==> config.mk <==
export PLATFORM = asap7
export DESIGN_NAME = crc32_sig_frame_chk_sig_ctrl_dly
export DESIGN_NICKNAME = d
export VERILOG_FILES = /design/src/rtl/crc32_sig_frame_chk_pkg.sv /design/src/rtl/crc32_sig_frame_chk_sig_ctrl_dly.sv
export SDC_FILE = /design/constraint.sdc
export NUM_CORES = 1
export LEC_CHECK = 0
export ABC_AREA = 1
export BUFFER_PORTS_ARGS = -buffer_cell BUFx4_ASAP7_75t_R
export CAP_MARGIN = 20
export CORE_AREA = 1 1 5.1 5.3
export CORNER = WC
export DETAILED_ROUTE_END_ITERATION = 10
export DIE_AREA = 0 0 6.1 6.3
export SETUP_SLACK_MARGIN = 2.0
export SYNTH_ARGS = -nofsm -noshare
export SYNTH_HDL_FRONTEND = slang
export SYNTH_SLANG_ARGS = --single-unit
==> constraint.sdc <==
# times in ps, capacitances in fF
create_clock -name clk_i -period 390 [get_ports clk_i]
set_input_delay 39 -clock clk_i [delete_from_list [all_inputs] [get_ports clk_i]]
set_output_delay 39 -clock clk_i [all_outputs]
set_load 2 [all_outputs]
==> src/rtl/crc32_sig_frame_chk_pkg.sv <==
// Shared CRC32 definitions for the frame checker: polynomial, 64-bit zero-advance
// matrix (MSB-first bit order, same as the signature core) and FSM/control types.
package crc32_sig_frame_chk_pkg;

    localparam logic [31:0] CRC32_POLY = 32'h04C11DB7;

    typedef enum logic {
        IDLE     = 1'b0,
        IN_FRAME = 1'b1
    } state_e;

    typedef struct packed {
        logic v;
        logic s;
        logic e;
    } ctrl_t;

    // Shift 64 zero bits through the CRC register; unrolls to a pure XOR matrix.
    function automatic logic [31:0] crc32_adv64(input logic [31:0] crc);
        logic [31:0] c;
        c = crc;
        for (int i = 0; i < 64; i++) begin
            c = {c[30:0], 1'b0} ^ (c[31] ? CRC32_POLY : 32'h0);
        end
        return c;
    endfunction

endpackage

==> src/rtl/crc32_sig_frame_chk_sig_ctrl_dly.sv <==
// SIG_LAT-deep delay line for {valid,sop,eop} so control lines up with the
// signature core output.
module crc32_sig_frame_chk_sig_ctrl_dly
    import crc32_sig_frame_chk_pkg::*;
#(
    parameter int SIG_LAT = 2
) (
    input  logic  clk_i,
    input  logic  arst_i,
    input  ctrl_t d_i,
    output ctrl_t q_o
);

    ctrl_t stage_q [SIG_LAT];

    genvar gi;
    generate
        for (gi = 0; gi < SIG_LAT; gi++) begin : g_stage
            ctrl_t src;
            if (gi == 0) begin : g_first
                assign src = d_i;
            end else begin : g_rest
                assign src = stage_q[gi-1];
            end
            always_ff @(posedge clk_i or posedge arst_i) begin
                if (arst_i) begin
                    stage_q[gi] <= '0;
                end else begin
                    stage_q[gi] <= src;
                end
            end
        end
    endgenerate

    assign q_o = stage_q[SIG_LAT-1];

endmodule

==> results of run 1 <==
## synth_stat cells (all sizes together)
cell and number:
TIEHI 1, INV 7, DFFASRHQN 6
## cell type report
type / count / area share, %
flip-flops and latches: 6 / 44.83
repair buffers: 10 / 18.39
well taps: 30 / 17.24
inverters: 7 / 10.06
tie cells: 6 / 5.172
clock buffers: 3 / 4.310
## path summary, 6_finish.rpt
kind,end,cells after the start
setup / recovery,q_o[2],2
hold / removal,q_o[0]$_DFF_PP0_,2
setup reg to reg,q_o[1]$_DFF_PP0_,1
hold reg to reg,q_o[2]$_DFF_PP0_,1
max in group asynchronous,g_stage[1].src[0]$_DFF_PP0_,2
min in group clk_i,g_stage[1].src[0]$_DFF_PP0_,2
## power by group through the flow
stage                     combinational [mW]  sequential, mW  clock, mW
after floorplan                      0.00124          0.0128          0
after global placement               0.00282          0.0128          0
after detailed placement             0.00284          0.0128          0
after CTS                            0.00324          0.0126     0.0109
after global routing                 0.00340          0.0126     0.0116
final                                0.00323          0.0126     0.0106
## stage by stage
stage / util [%] / worst slack [ps] / instance area [um^2] / hold slack [ps] / power [mW]
after floorplan: - / 241.4 / 3.047 / 19.59 / 0.01399
after global placement: 28.27 / 210.5 / 4.636 / 57.53 / 0.01557
after detailed placement: 28.27 / 210.1 / 4.636 / 57.62 / 0.01560
after CTS: 30.93 / 150.3 / 5.074 / 2.911 / 0.02669
after global routing: 30.93 / 144.1 / 5.074 / 0.3564 / 0.02761
final: 30.93 / 152.0 / 5.074 / 3.664 / 0.02640
## registers in the layout, indices dropped and copies added (netlist names)
signal,cells
g_stage.src,3
q_o,3
## kinds of logic after synthesis
kind of cell / synth area share [%]
buffers and inverters: 18.04
flip-flops: 80.41
other: 1.546
## what timing repair did
action,4_1_cts,5_1_grt
setup buffers,0,0
endpoints found under the hold margin,3,0
hold buffers,3,0
setup endpoints to repair,0,0
## metal layers
metal | routed length [um] | up-vias | part of all wire [%] | track usage [%]
M1 | - | 64 | - | -
M2 | 7 | 70 | 21 | 1.446
M3 | 11 | 15 | 33 | 1.790
M4 | 12 | 5 | 36 | 3.440
M5 | 1 | 0 | 3.0 | 1.306
M6 | 0 | 0 | 0 | 0
M7 | 0 | - | 0 | 0
## cell usage in the layout, fill, tap and decap left out
cell type and instances:
TIEHIx1 6, BUFx4 7, BUFx2 6, INVx3 7
DFFASRHQNx1 6
==> flow_metrics.tcl, run 1 <==
set metrics [dict create \
    antenna_cells 0 \
    status "finished, final reports clean" \
    grt_max_degree 7 \
    ys_types 3 \
    fp.dieH_um 6.300 \
    grtUsageTotal_pct 1.503 \
    grt_pass1_vias 140 \
    end_kind "primary output" \
    rsz0062_at_grt "false" \
    fin_crit_sh_pct 61.03 \
    multi_input_cells 0 \
    dp_hpwl_um 24.30 \
    crit_start "q_o[2]$_DFF_PP0_" \
    hp-class "input port to asynchronous set/reset pin" \
    cts_made_buffers 3 \
    drtPass1Iterations 2 \
    fillCellCount 77 \
    via_per_inst 2.484 \
    multiInputGateArea_um2 0 \
    port-buffer-count 7 \
    drv_slew 0 \
    switching_share_pct 24.27 \
    p_int_mw 0.01995 \
    drt_wl_total_um 33 \
    syn_area_per_cell_um2 0.2021 \
    ant_nets 0 \
    power_frac_clock_pct 40.2 \
    worstPathArrival_ps 199 \
    timing.rr.start "g_stage[1].src[1]$_DFF_PP0_" \
    crit_family "flip-flops" \
    combPwrFrac_pct 12.2 \
    max_freq_ghz 4.202 \
    finClkSkew_ps 1.838 \
    yosys-top-cells-area "DFFASRHQNx1, INVx3, TIEHIx1" \
    clk_pin_slew_ps 18 \
    root_buffer "BUFx2" \
    setup_viol_count_final 0 \
    r2r_slack_ps 248 \
    clock_sinks 6 \
    final_hold_viol_count 0 \
    vdd_drop_max_uv 1013 \
    leakagePower_nw 39.66 \
    ys_warn_count 1 \
    ctsResizeCount 0 \
    power_frac_seq_pct 47.6 \
    cp_slowest_cell "DFFASRHQNx1" \
    synth_largest_area_cell "DFFASRHQNx1" \
    clk_path_buf_depth 2 \
    htreeDepth 1 \
    die-width_um 6.100 \
    vias 154 \
    path_cells "INVx3 > BUFx4" \
    fin_nets 39 \
    critPathKind "register to primary output" \
    slew_headroom_pct 85.12 \
    cp.required_ps 351 \
    period_needed_ps 238.0 \
    regArea_um2 2.274 \
    fin_setup_tns_ps 0 \
    remaining_drc_errors 0 \
    syn_area_um2 2.829 \
    drt-initial-drc-count 1 \
    die-area_um2 38.43 \
    fp-row-count 15 \
    place.gp.congestion 0.4654 \
    initial_utilization_pct 17.25 \
    synth_top_area_share_pct 80.41 \
    slowest_delay_ps 97 \
    drive_gt1_share_pct 62.50 \
    ios 8 \
    core-area_um2 16.40 \
    area_growth_pct 79.35 \
    yosysSeqAreaShare_pct 80.41 \
    dp_cells 56 \
    worstMarginPinSlew_ps 47.63 \
    cp-start-kind "register" \
    maxCapViolCount 0 \
    route.detailed.wl_per_inst_um 0.5323 \
    clk_latency_ps 52 \
    grt_overflow 0 \
    critical_path_buf_inv_count 2 \
    tritoncts "done" \
    grt_pass1_wl_um 57 \
    ys_ff_latch 6 \
    layoutNonFillerInstCount 62 \
    p_sw_mw 0.006408 \
    synthCells 14 \
    powerDensity_mw_per_mm2 5204 \
    worst-path-max-fanout 1 \
]
(Power assumes the default switching activity.)
==> run 2, diff against run 1 <==
Clock period 390 ps to 220 ps, I/O delays scaled along.
==> flow_metrics.tcl, run 2 (synthesized netlist as in run 1, its figures left out) <==
set metrics [dict create \
    drtPass1Iterations 2 \
    cp-start-kind "register" \
    timing.rr.start "g_stage[1].src[1]$_DFF_PP0_" \
    clock_sinks 6 \
    fp-row-count 15 \
    drv_slew 0 \
    fillCellCount 81 \
    worstMarginPinSlew_ps 47.54 \
    fin_area_um2 5.278 \
    drt-initial-drc-count 5 \
    wl_m4_um 10 \
    remaining_drc_errors 0 \
    place.gp.congestion 0.4653 \
    grt_overflow 0 \
    slew_headroom_pct 85.14 \
    critPathKind "register to primary output" \
    postCtsSetupRepairBufs 0 \
    grt_pass1_vias 142 \
    end_kind "primary output" \
    grtUsageTotal_pct 1.503 \
    powerDensity_mw_per_mm2 9030 \
    fin_crit_sh_pct 96.45 \
    cp.required_ps 198 \
    finClkSkew_ps 1.761 \
    die-width_um 6.100 \
    cp_slowest_cell "DFFASRHQNx1" \
    via_per_inst 2.492 \
    clk_latency_ps 52 \
    path_cells "INVx3 > BUFx6f" \
    antenna_cells 0 \
    max_freq_ghz 4.713 \
    initial_utilization_pct 17.25 \
    place_area_um2 4.636 \
    grt_pass1_wl_um 58 \
    crit_start "q_o[0]$_DFF_PP0_" \
    setup_viol_count_final 0 \
    root_buffer "BUFx2" \
    ios 8 \
    route.detailed.wl_per_inst_um 0.5397 \
    tritoncts "done" \
    htreeDepth 1 \
    worst-path-max-fanout 1 \
    slowest_delay_ps 96 \
    period_needed_ps 212.2 \
    area_growth_pct 86.57 \
    fp.dieH_um 6.300 \
    worstPathArrival_ps 190 \
    leakagePower_nw 44.14 \
    fin_nets 40 \
    multi_input_cells 0 \
    port-buffer-count 7 \
    die-area_um2 38.43 \
    dp_cells 56 \
    dp_hpwl_um 24.90 \
    rsz0062_at_grt "true" \
    status "finished, final reports clean" \
    drt_wl_total_um 34 \
    final_cell_mix "INVx3, BUFx2, DFFASRHQNx1, TIEHIx1, BUFx4" \
    drive_gt1_share_pct 63.64 \
    wl_m3_um 12 \
    hold_start "d_i[0]" \
    wl_m2_um 9 \
    maxCapViolCount 0 \
    clk_pin_slew_ps 18 \
    final_hold_viol_count 0 \
    vdd_drop_max_uv 1834 \
    ant_nets 0 \
    layoutNonFillerInstCount 63 \
    hp-class "input port to register" \
    cts_made_buffers 3 \
    clk_path_buf_depth 2 \
    grt_max_degree 7 \
    core-area_um2 16.40 \
    vias 157 \
    multiInputGateArea_um2 0 \
]
==> run 2: area by class of cell <==
class	instances	area, um^2	share of cell area [%]
inverter	7	0.5103	9.669
tie	6	0.2624	4.972
clock buffer	3	0.2187	4.144
tap	30	0.8748	16.57
timing repair buffer	11	1.137	21.55
sequential	6	2.274	43.09
==> run 2: worst paths after layout <==
path	endpoint	slack, ps	cells after the start
worst max-delay path	q_o[0]	8	2
worst min-delay path	g_stage[1].src[0]$_DFF_PP0_	9	2
worst max register to register	q_o[1]$_DFF_PP0_	79	1
worst min register to register	q_o[2]$_DFF_PP0_	71	1
max in group asynchronous	g_stage[1].src[0]$_DFF_PP0_	190	3
min in group asynchronous	q_o[0]$_DFF_PP0_	13	3
==> run 2: layer usage <==
metal  share of wire [%]  track usage [%]  up-vias
M3                    35            1.709       15
M4                    29            3.555        5
M6                     0                0        0
M1                     -                -       66
M5                   2.9            1.306        0
M7                     0                0        -
M2                    26            1.446       71
==> run 2: report_power, final <==
| part | internal (mW) | switching, mW | leakage (nW) |
|---|---|---|---|
| combinational | 0.00394 | 0.00259 | 26.3 |
| clock | 0.0107 | 0.00811 | 2.83 |
| sequential | 0.0214 | 0.000901 | 15.0 |
==> run 2: repair_timing <==
| item | CTS | global route |
|---|---|---|
| hold buffers | 4 | 0 |
| hold endpoints to repair | 9 | 0 |
| endpoints found under the setup margin | 3 | 3 |
| gates resized for setup | 3 | 3 |
==> run 2: stage by stage <==
stage / hold WS (ps) / utilization [%] / worst slack [ps] / total power [mW] / TNS [ps]
4_1_cts: 8.348 / 31.64 / 5.068 / 0.04768 / 0
2_1_floorplan: 2.589 / - / 81.26 / 0.02479 / 0
3_5_place_dp: 40.62 / 28.27 / 57.22 / 0.02764 / 0
3_3_place_gp: 40.53 / 28.27 / 57.55 / 0.02758 / 0
5_1_grt: 5.915 / 32.18 / -0.5996 / 0.04985 / -0.5996
6_report: 9.404 / 32.18 / 7.816 / 0.04766 / 0
==> run 2: critical path, delay by kind of cell, from the launching register on <==
| family | cells | cell delay [ps] |
|---|---|---|
| buf+inv | 2 | 41 |
| flops | 1 | 96 |
